File: src/rtl/core_pkg.sv
`default_nettype none
// ============================================================================
//  Module      : core_pkg
//  Description : Shared core definitions: instruction-fetch state encoding,
//                the canonical NOP instruction and the imem data width.
//  Ports       : none (package)
//  Revision    : 1.0 - initial release
// ============================================================================
package core_pkg;

    // Instruction-memory data width (one 32-bit instruction per response).
    localparam int IMEM_DW = 32;

    // addi x0, x0, 0
    localparam logic [IMEM_DW-1:0] NOP = 32'h0000_0013;

    // Fetch sequencer state encoding.
    localparam logic [2:0] ST_IDLE = 3'd0;
    localparam logic [2:0] ST_REQ  = 3'd1;
    localparam logic [2:0] ST_WAIT = 3'd2;
    localparam logic [2:0] ST_HOLD = 3'd3;
    localparam logic [2:0] ST_DROP = 3'd4;

endpackage : core_pkg
`default_nettype wire

File: src/rtl/fetch_ctrl.sv
`default_nettype none
// ============================================================================
//  Module      : fetch_ctrl
//  Description : Instruction-fetch sequencer. Issues one outstanding imem
//                request at a time for the current PC, buffers the returned
//                word for decode behind a valid/ready handshake, and handles
//                EX redirects (PC reload, stale-response drop, flush).
//  Ports       :
//      clock, reset              core clock, async active-high reset
//      pc                        current PC from the pc register
//      redirect                  EX redirect pulse (npc holds the target)
//      pc_pause                  hold control for the pc register
//      flush                     squash IF/ID and ID/EX this cycle
//      imem_req/addr/gnt         request channel
//      imem_rvalid/rdata         response channel
//      if_valid/if_pc/if_instr   buffered instruction to decode
//      id_ready                  decode accepts the buffered instruction
//  Revision    : 1.0 - initial release
// ============================================================================
module fetch_ctrl
    import core_pkg::*;
#(
    parameter int              XLEN  = 32,
    parameter logic [XLEN-1:0] RESET = '0
) (
    input  logic               clock,
    input  logic               reset,
    input  logic [XLEN-1:0]    pc,
    input  logic               redirect,
    output logic               pc_pause,
    output logic               flush,
    output logic               imem_req,
    output logic [XLEN-1:0]    imem_addr,
    input  logic               imem_gnt,
    input  logic               imem_rvalid,
    input  logic [IMEM_DW-1:0] imem_rdata,
    output logic               if_valid,
    output logic [XLEN-1:0]    if_pc,
    output logic [IMEM_DW-1:0] if_instr,
    input  logic               id_ready
);

    logic [2:0]      r_state;
    logic [XLEN-1:0] r_addr_q;   // address of the granted, in-flight request
    logic            r_valid;
    logic [XLEN-1:0] r_if_pc;
    logic [IMEM_DW-1:0] r_if_instr;

    logic w_active_redirect;

    // Redirects are meaningless before the first request (the pc register is
    // still coming out of its own reset), so IDLE masks them.
    assign w_active_redirect = redirect && (r_state != ST_IDLE);

    assign flush     = w_active_redirect;
    assign imem_req  = (r_state == ST_REQ);
    assign imem_addr = pc;
    // The PC only moves when the buffered instruction is consumed or when a
    // redirect target must be loaded; every other cycle it is frozen.
    assign pc_pause  = !(((r_state == ST_HOLD) && id_ready) || w_active_redirect);

    assign if_valid  = r_valid;
    assign if_pc     = r_if_pc;
    assign if_instr  = r_if_instr;

    always_ff @(posedge clock or posedge reset) begin
        if (reset) begin
            r_state    <= ST_IDLE;
            r_addr_q   <= RESET;
            r_valid    <= 1'b0;
            r_if_pc    <= RESET;
            r_if_instr <= NOP;
        end else begin
            case (r_state)
                ST_IDLE: begin
                    r_state <= ST_REQ;
                end

                ST_REQ: begin
                    if (imem_gnt && redirect) begin
                        // Granted request is now for a stale PC.
                        r_state <= ST_DROP;
                    end else if (imem_gnt) begin
                        r_addr_q <= pc;
                        r_state  <= ST_WAIT;
                    end
                    // Ungranted redirect: stay, the pc register reloads and the
                    // request is retargeted next cycle.
                end

                ST_WAIT: begin
                    if (imem_rvalid && redirect) begin
                        // Response arrived together with the redirect: it is
                        // both stale and complete, so no DROP wait is needed.
                        r_state <= ST_REQ;
                    end else if (imem_rvalid) begin
                        r_valid    <= 1'b1;
                        r_if_pc    <= r_addr_q;
                        r_if_instr <= imem_rdata;
                        r_state    <= ST_HOLD;
                    end else if (redirect) begin
                        r_state <= ST_DROP;
                    end
                end

                ST_DROP: begin
                    if (imem_rvalid) begin
                        r_state <= ST_REQ;
                    end
                end

                ST_HOLD: begin
                    if (redirect || id_ready) begin
                        r_valid <= 1'b0;
                        r_state <= ST_REQ;
                    end
                end

                default: begin
                    r_valid <= 1'b0;
                    r_state <= ST_IDLE;
                end
            endcase
        end
    end

endmodule : fetch_ctrl
`default_nettype wire

File: config.mk
export PLATFORM = asap7
export DESIGN_NAME = fetch_ctrl
export DESIGN_NICKNAME = d
export VERILOG_FILES = /design/src/rtl/core_pkg.sv /design/src/rtl/fetch_ctrl.sv
export SDC_FILE = /design/constraint.sdc
export NUM_CORES = 1
export LEC_CHECK = 0
export BUFFER_PORTS_ARGS = -buffer_cell BUFx4_ASAP7_75t_R
export CAP_MARGIN = 40
export CORE_ASPECT_RATIO = 0.6
export CORE_UTILIZATION = 52
export CORNER = BC
export DETAILED_ROUTE_END_ITERATION = 12
export GPL_TIMING_DRIVEN = 0
export PLACE_DENSITY_LB_ADDON = 0.2
export SYNTH_ARGS = -nofsm -noshare
export SYNTH_HDL_FRONTEND = slang
export SYNTH_SLANG_ARGS = --single-unit
File: constraint.sdc
# times in ps, capacitances in fF
create_clock -name clock -period 430 [get_ports clock]
set_input_delay 86 -clock clock [delete_from_list [all_inputs] [get_ports clock]]
set_output_delay 86 -clock clock [all_outputs]
set_load 2 [all_outputs]
### Word level (Yosys, flattened, before mapping)

Cells that the tools add are included.

| operators by class | value |
|---|---|
| muxes and demuxes | 12 |
| bitwise logic cells | 3 |
| reductions and logical operators | 14 |
| equal/unequal tests | 10 |

Operators by type and width:

| kind | number |
|---|---|
| 3-bit two-way mux | 7 |
| 3-bit case mux with 5 select lines | 1 |
| 4-bit AND reduction | 2 |
| 3-bit by 2-bit equality test with 1-bit output (second input constant) | 2 |
| 2-bit inequality test (second input constant) | 3 |
| 3-bit AND reduction | 2 |
| 1-bit logical AND | 4 |
| 4-bit inequality test (second input constant) | 1 |
| 3-bit by 1-bit equality test with 1-bit output (second input constant) | 1 |
| 3-bit equality test (second input constant) | 1 |
| 3-bit logical NOT | 1 |
| 1-bit two-way mux | 3 |
| 3-bit by 1-bit inequality test with 1-bit output (second input constant) | 1 |
| 1-bit inverter | 3 |
| 1-bit case mux with 3 select lines | 1 |
| 3-bit nonzero test | 1 |
| 3-bit OR reduction | 1 |
| 1-bit logical OR | 2 |
| 2-bit by 1-bit inequality test with 1-bit output (second input constant) | 1 |
| 1-bit logical NOT | 1 |

| word-level totals | value |
|---|---|
| output and inout bits | 100 |
| input port bits | 70 |
| flip-flop bits (word level) | 100 |

### Logic depth before layout (Yosys ltp)

Gate-level depths: netlist (run 1).

| depth | value |
|---|---|
| depth after elaboration | 4 |
| gate-level depth with buffers | 8 |

### Least setup slack after synthesis (run 1)

OpenSTA, ideal clock, no wires.

| timing | value |
|---|---|
| kind | input to register |
| start point | input redirect |
| end point | register r_if_instr[0], in the netlist if_instr[0] |
| stages | 7 |
| arrival time | 206.9 ps |
| buffers on the path | 4 |
| setup slack | 208.5 ps |
| required time | 415.3 ps |
| path through | BUFx5 -> OR3x1 -> BUFx3 -> NOR2x2 -> BUFx6f -> BUFx6f -> OA21x2 |

| between the ends | value |
|---|---|
| cells in the longest elaborated chain, start to end | 3 |

RTL lines:

| item | line | source |
|---|---|---|
| from (decl) | fetch_ctrl.sv:29 | `input logic redirect,` |
| 1-bit logical AND | fetch_ctrl.sv:92 | `if (imem_rvalid && redirect) begin` |
| 1-bit inverter (no line) | -- |  |
| 3-bit AND reduction (no line) | -- |  |
| to (signal assigned) | fetch_ctrl.sv:99 | `r_if_instr <= imem_rdata;` |
| to (decl) | fetch_ctrl.sv:47 | `logic [IMEM_DW-1:0] r_if_instr;` |

No other way between the ends.
A chain may end at the register's enable or synchronous reset.

### Worst setup path in the final report (run 1)

| timing | value |
|---|---|
| start point | register r_state[1] |
| end point | output pc_pause |

| between the ends | value |
|---|---|
| cells in the longest elaborated chain, start to end | 4 |
| elaborated cells on any way between the ends | 6 |

RTL lines:

| item | line | source |
|---|---|---|
| from (decl) | fetch_ctrl.sv:43 | `logic [2:0] r_state;` |
| from (signal assigned) | fetch_ctrl.sv:68 | `r_state <= ST_IDLE;` |
| from (signal assigned) | fetch_ctrl.sv:76 | `r_state <= ST_REQ;` |
| from (signal assigned) | fetch_ctrl.sv:82 | `r_state <= ST_DROP;` |
| 3-bit by 2-bit equality test with 1-bit output or 3-bit nonzero test (tied branches) | fetch_ctrl.sv:60, fetch_ctrl.sv:53 |  |
| 1-bit logical AND, on equally long branches | fetch_ctrl.sv:60, fetch_ctrl.sv:53 |  |
| 1-bit logical OR (*) | fetch_ctrl.sv:60 | `assign pc_pause = !(((r_state == ST_HOLD) && id_ready) \|\| w_active_redirect);` |
| 1-bit logical NOT (*) | fetch_ctrl.sv:60 |  |
| to (decl) | fetch_ctrl.sv:30 | `output logic pc_pause,` |

Every way passes the cells marked *; elsewhere a longest branch is shown, timed or not.

==> results.md, run 1 <==
Run status:
- The run finished with clean final reports.

Die:
- In this run the vertical extent of the chip is 10.9 µm.
- The total number of placement rows is 32.
- The die covers 182 µm².
- The total core area is 127 µm².
- Once the floorplan was initialized, standard cells occupied between 50% and 60% of the core.
- The die is 16.8 µm wide.
- Pin placement for this block handled 170 I/O pins.

Detailed routing:
- The via density per instance is 6.21.
- After detailed routing, the average wire length per cell comes to 1.79 µm.
- For this block, wires on M2 add up to 557 µm.
- The length of routed M3 wiring is 623 µm.
- The wire length on M4 is between 150 and 200 µm.
- The total routed wirelength is 1440 µm.
- The number of nets with antenna violations after routing is 0.
- The number of design rule violations left after detail routing is 0.
- The violation count after the first detailed-route iteration is 88.
- For this run, the detailed router's first-pass iteration total came to 3.
- The total number of vias is about 5000.
- The highest routing layer actually used is M5.

Pwr:
- The portion of total power attributed to combinational logic is about half.
- The share of total power dissipated in the clock network is 11.3%.
- Net switching is 32.6% of the power.
- Power spread over the standard cell area amounts to 18900 mW/mm².
- Of the total power, registers draw 39.8%.
- The leakage power of the design is roughly 49 nW.
- The net switching power figure is a little under 0.0006 W.
- The largest voltage drop on the vdd net is 4860 µV.
- The internal power of the cells totals 0.00119 W.

Critical path:
- The start-to-end type of the worst setup path is flip-flop to primary output.
- The critical path's largest stage delay is 45 ps.
- The sum of buffers and inverters on the critical path is 3.
- The critical path endpoint category is a primary output.
- The cell type group with the largest total delay on the critical path is buffers and inverters.
- The category of the worst setup path launch point is a flip-flop.
- Data on the critical path is required at its endpoint by 344 ps.
- STA puts the critical path data arrival time at 201 ps.
- The signal on the critical path passes through BUFx3 > INVx1 > AND3x1 > OA21x2 > AOI21x1 > BUFx4.
- The largest fanout of any net on the critical path is 10.
- The internal reg-to-reg setup slack is 229 ps.
- The slowest library cell on the worst path is DFFASRHQNx1.

Place:
- The count of input and output buffers is between 150 and 200.
- The half-perimeter wire length after detailed placement is 1120 µm.
- The final estimated routing congestion in global placement is 0.566.

CTS:
- Post-CTS timing repair inserted 0 buffers for setup.
- The clock latency on the worst-skew pair is ~50 ps.
- The count of instances resized after the clock tree is built is 0.
- TritonCTS built the clock tree.
- Clock-pin slew was measured on the worst setup and hold paths at 22 ps.
- The H-tree was split into 3 levels.
- The hold buffer count at cts is 0.
- TritonCTS created 9 clock buffers.
- CTS placed an instance of BUFx4 at the clock tree root.
- Clock tree synthesis found a total of 100 sinks.
- The deepest clock path buffer count is 2.

STA:
- The final critical path takes up 66.6% of the cycle.
- The minimum clock period after layout is around 290 ps.
- The actual slew at the worst max-slew pin is 104 ps.
- The worst-case hold slack is 47.7 ps.
- The number of endpoints with negative hold slack in the final report is 0.
- Measured against its own limit, the worst slew margin works out to 67.6%.
- The number of setup violations in the final report is 0.
- The number of pins with negative max-slew slack in the final report was 0.
- Setup repair after global routing left no endpoint under its margin.
- After routing, the total negative slack on setup checks comes to 0 ps.
- Based on the critical path, the design can be clocked at up to 3490 MHz.
- Clock skew on the completed layout was measured at 3.55 ps.

Final layout:
- 0 antenna diodes ended up in the layout.
- The layout net count is 809.
- Of the cells placed in the final design, the portion with a size suffix greater than 1 is 47.3%.
- The area overhead of the layout relative to synthesis is 37.9%.

Synth:
- The share of Yosys cell area claimed by the top area cell type is between 50% and 60%.
- In this run, distinct cell masters in the synthesized netlist total 24.
- The synthesized area is approximately 68 µm².
- The largest total area in the synthesized netlist belongs to DFFASRHQNx1.
- Ranked by total cell area, the synthesized netlist is headed by DFFASRHQNx1, OA21x2, NAND2x1, BUFx2, INVx1.
- A synthesized cell averages 0.148 µm².
- The sequential fraction of the synthesis area is 55.8%.
- For this run, the number of Yosys warnings is 1.
- Counting flops and latches in the post-synthesis netlist gives 100.
- The number of cells produced by synthesis is 459.

Global routing:
- The sum of overflow across all layers after global routing is 0.
- The number of global-route vias before repair was 4766.
- The total track usage is 9.77%.
- The first-pass GRT wire length is ~2300 µm.
- Entering global routing, the biggest net connects 37 pins.

Job:
- The tool flagged a number of max-cap violations equal to 0.

Min path:
- The min-delay analysis places its worst path in the category flip-flop to flip-flop.
[area by class of cell]
cell class | count | area (µm²)
Inverter | 72 | 3.18
Tie cell | 100 | 4.37
Buffer | 60 | 5.12
Clock buffer | 12 | 1.34
Tap cell | 64 | 1.87
Timing Repair Buffer | 170 | 17.8
Sequential cell | 100 | 37.9
Clock inverter | 4 | 0.379
Fill cell | 659 | 33.3
Multi-Input combinational cell | 226 | 21.7
[synthesized netlist by cell type, drive strengths merged]
cell,count
OA211,2
AND3,2
OA21,99
AO21,4
BUF,60
OAI22,1
AOI21,2
NAND2,71
DFFASRHQN,100
OR2,1
INV,72
AND4,2
TIEHI,1
OAI21,3
NOR2,2
OR3,35
OR4,2
[cell families after synthesis]
family	Yosys count	share of synthesized area [%]
buffers and inverters	132	12.2
AND/OR/NAND/NOR	115	15.1
AO/OA/AOI/OAI	111	16.8
flip-flops	100	55.8
other	1	0.0644
[layer usage]
metal	vias to the layer above	GRT usage, %
M4	91	4.76
M3	377	17.0
M5	0	3.09
M1	1866	-
M6	0	0
M7	-	0
M2	2680	23.9
[layout by cell type, fill, tap and decap left out, types with 4 or more instances in the layout]
master       instances
BUFx3                4
NAND2x1             70
AO21x1               4
BUFx4              177
BUFx6f               7
OA21x2              99
OR3x1               35
DFFASRHQNx1        100
TIEHIx1            100
INVx1               70
BUFx2               46
[worst reg2reg max path: stages (launching register included)]
cell	delay [ps]
DFFASRHQNx1	45
BUFx6f	18
INVx2	9
OR3x1	20
BUFx3	19
NOR2x2	17
BUFx6f	22
BUFx6f	18
OA21x2	20
[through the flow]
| step | setup WS (ps) | instances | util (%) | area, µm² | power, W |
|---|---|---|---|---|---|
| 3_5_place_dp | 182 | 792 | 72.4 | 91.9 | 0.00158 |
| 3_3_place_gp | 5.70 | 790 | 71.9 | 91.2 | 0.00157 |
| 4_1_cts | 144 | 808 | 73.8 | 93.6 | 0.00178 |
| 6_report | 143 | 808 | 73.8 | 93.6 | 0.00177 |
| 2_1_floorplan | 80.3 | 558 | - | 72.2 | 0.00127 |
| 5_1_grt | 137 | 808 | 73.8 | 93.6 | 0.00182 |
[final timing paths]
kind,to,from,depth (start not counted)
max,pc_pause,r_state[1],6
min,if_pc[30],r_addr_q[30],2
max reg2reg,if_instr[26],r_state[2],8
min reg2reg,if_pc[30],r_addr_q[30],2
max in group asynchronous,r_addr_q[27],reset,4
min in group asynchronous,if_instr[3],reset,2
[power by group through the flow]
stage | registers [W] | clock network [W] | logic [W]
3_3_place_gp | 0.000719 | 0 | 0.000853
4_1_cts | 0.000705 | 0.000202 | 0.000868
5_1_grt | 0.000713 | 0.000211 | 0.000900
6_report | 0.000704 | 0.000200 | 0.000864
3_5_place_dp | 0.000717 | 0 | 0.000863
2_1_floorplan | 0.000712 | 0 | 0.000559
[state kept, by name, indices dropped and copies added, names as in the netlist]
name      count
if_pc        32
r_state       3
if_valid      1
if_instr     32
r_addr_q     32
Power figures use the tool's default switching activity.
==> run 2: changes to the inputs <==
- clock period: 430 -> 290 ps (I/O delays scaled with it)
==> run 2 against run 1 <==
Global-route usage is 0.15 points higher; non-clock buffer count stayed put; clock skew grew 0.41 ps; combinational power grew 48%; sequential share of layout area down 0.069 points; final cell count is the same; count of clock-buffer cells in the layout unchanged; utilization up 0.13 points; critical endpoint unchanged.
==> results.md, run 2 (synthesis gave the netlist of run 1 again) <==
Critical path:
- STA classifies the critical path startpoint as a flip-flop.
- The number of cell instances on the worst register-to-register path is 8.
- STA classifies the critical path endpoint as a primary output.
- The endpoint arrival time on the critical path is 202 ps.
- Along the worst path, the maximum fanout reaches 10.
- The critical path data required time is around 230 ps.
- The critical path is of the flip-flop to primary output type.

Pwr:
- The internal portion of the total power is between 0.0015 and 0.002 W.
- Power spread over the standard cell area amounts to 28000 mW/mm².
- The largest voltage drop on the vdd net is between 6000 and 7000 µV.
- Of the total power, the clock network draws 11.2%.
- Of the total power, the share spent switching nets is 32.7%.
- Combinational logic is responsible for approximately half of the overall power.
- The sequential share of power is slightly below 40%.
- The net switching power figure is 0.000858 W.
- The leakage power of the design is 49.3 nW.

STA:
- The minimum clock period after layout is 260 ps.
- Setup repair after global routing left no endpoint under its margin.
- Based on the critical path, the design can be clocked at up to 3840 MHz.
- The worst path uses 89.8% of the clock period.
- The number of endpoints with negative hold slack in the final report is 0.
- The number of pins with negative max-slew slack in the final report is 0.
- The aggregate negative setup slack is 0 ps.
- Across all hold checks on the routed design, the worst slack comes to 25.3 ps.
- Across the routed clock network, the largest skew measured is 3.96 ps.
- The actual slew at the worst max-slew pin is approximately 100 ps.
- Setup violations remaining at the end of the flow were counted as 0.
- The worst relative slew slack is ~68%.

Detailed routing:
- The first routing iteration left 119 violations.
- Dividing the detail-routed wire length by the instance count gives around 1.8 µm.
- Before antenna repair, the detailed router went through 3 iterations.
- The number of design rule violations left after detail routing is 0.
- Summed over all layers, the routed wires come to 1470 µm.
- The total number of vias is just over 5000.
- Dividing the detail-routed via count by the number of cells gives 6.40.
- The number of nets with antenna violations after routing is 0.

Final layout:
- The layout net count is ~810.
- In the layout the commonest cells are BUFx4, DFFASRHQNx1, TIEHIx1, OA21x2.
- The library cell used most frequently in the layout, excluding fill and tap cells, is BUFx4.
- The number of antenna diodes in the final layout is 0.
- The total area of multi-input combinational cells is approximately 22 µm².
- The ratio of cells with drive above 1 in the final layout is 47.3%.
- Across the whole layout, storage elements account for between 30 and 40 µm².
- The filler cells instantiated in the layout total 671.
- The area overhead of the layout relative to synthesis is 38.1%.
- The final core area utilization is 73.9%.

Die:
- The floorplan step defined a die boundary enclosing ~180 µm².
- The floorplan die width is between 15 and 20 µm.
- The I/O pin total is 170.
- From bottom edge to top edge, the die measures ~11 µm.
- For this configuration, the core starts out at a cell density of a little over half.
- After floorplanning, the core was sized to cover 127 µm².
- After floorplanning, the core was divided into 32 placement rows.

CTS:
- The cell sitting at the root of the clock tree is a BUFx4.
- The clock slew at the register clock pins of the worst setup and hold paths is roughly 24 ps.
- The clock reaches the later pin of the worst-skew pair after 50 ps.
- No sink is reached through more buffers than the 2 on the longest clock path.
- The number of buffers created by CTS is 9.
- The number of H-tree levels is 3.
- The number of buffers added for setup after CTS is 0.
- The CTS tree is built.
- The hold buffer count at cts is 0.
- The CTS sink count is 100.
- The count of instances resized after the clock tree is built is 0.

Run status:
- The run finished with clean final reports.

Job:
- Max-cap violations in this run came to 0.

Global routing:
- Entering global routing, the biggest net connects 46 pins.
- The sum of overflow across all layers after global routing is 0.
- The first global-routing pass estimated roughly 2400 µm of wire.
- The number of global-route vias before repair came to 4797.
- The total track usage is 9.93%.

Place:
- Detailed placement finished with a half-perimeter wire length of 1120 µm.
- The final estimated routing congestion in global placement is 0.575.
- Buffers placed on the I/O ports in this run total 168.

Min path:
- Along the worst hold path, the cell count comes to 2.
- In this run the worst hold path is classified as input port to flip-flop.
[run 2: worst paths after layout]
kind / startpoint / endpoint / slack (ps)
min in group asynchronous: reset / if_pc[8] / 33
worst max register to register: r_state[2] / if_instr[27] / 87
worst min register to register: r_addr_q[4] / if_pc[4] / 48
worst min-delay path: pc[28] / r_addr_q[28] / 25
worst max-delay path: r_state[1] / pc_pause / 30
max in group asynchronous: reset / if_pc[0] / 188
[run 2: critical path, cell delays in order (launching register included)]
cell,delay [ps]
DFFASRHQNx1,46
BUFx3,25
INVx1,18
AND3x1,21
OA21x2,17
AOI21x1,6
BUFx4,20
[run 2: area by class of cell]
type | count | share of cell area, %
inverter | 72 | 3.39
buffer | 60 | 5.46
clock inverter | 4 | 0.622
multi-input combinational | 226 | 23.1
clock buffer | 12 | 1.38
tie | 100 | 4.66
timing repair buffer | 170 | 19.0
sequential | 100 | 40.4
tap | 64 | 1.99
[run 2: power by group through the flow]
| stage | sequential (W) | combinational, W | clock, W |
|---|---|---|---|
| final | 0.00104 | 0.00128 | 0.000295 |
| after global routing | 0.00106 | 0.00134 | 0.000312 |
| after CTS | 0.00104 | 0.00129 | 0.000299 |
| after detailed placement | 0.00106 | 0.00128 | 0 |
| after global placement | 0.00106 | 0.00126 | 0 |
| after floorplan | 0.00105 | 0.000829 | 0 |
[run 2: metal layers]
metal  global-route usage (%)  wire [µm]
M6                          0          0
M2                       23.7        536
M4                       4.63        209
M5                       3.09         65
M7                          0          0
M3                       17.9        659
[run 2: stage by stage]
stage / setup slack, ps / power (W) / instance area, µm² / instances
finish: 29.6 / 0.00262 / 93.8 / 808
floorplan: 96.5 / 0.00188 / 72.2 / 558
global route: 21.6 / 0.00271 / 93.8 / 808
global placement: 55.2 / 0.00233 / 91.2 / 790
CTS: 29.9 / 0.00263 / 93.8 / 808
detailed placement: 83.0 / 0.00234 / 91.9 / 792
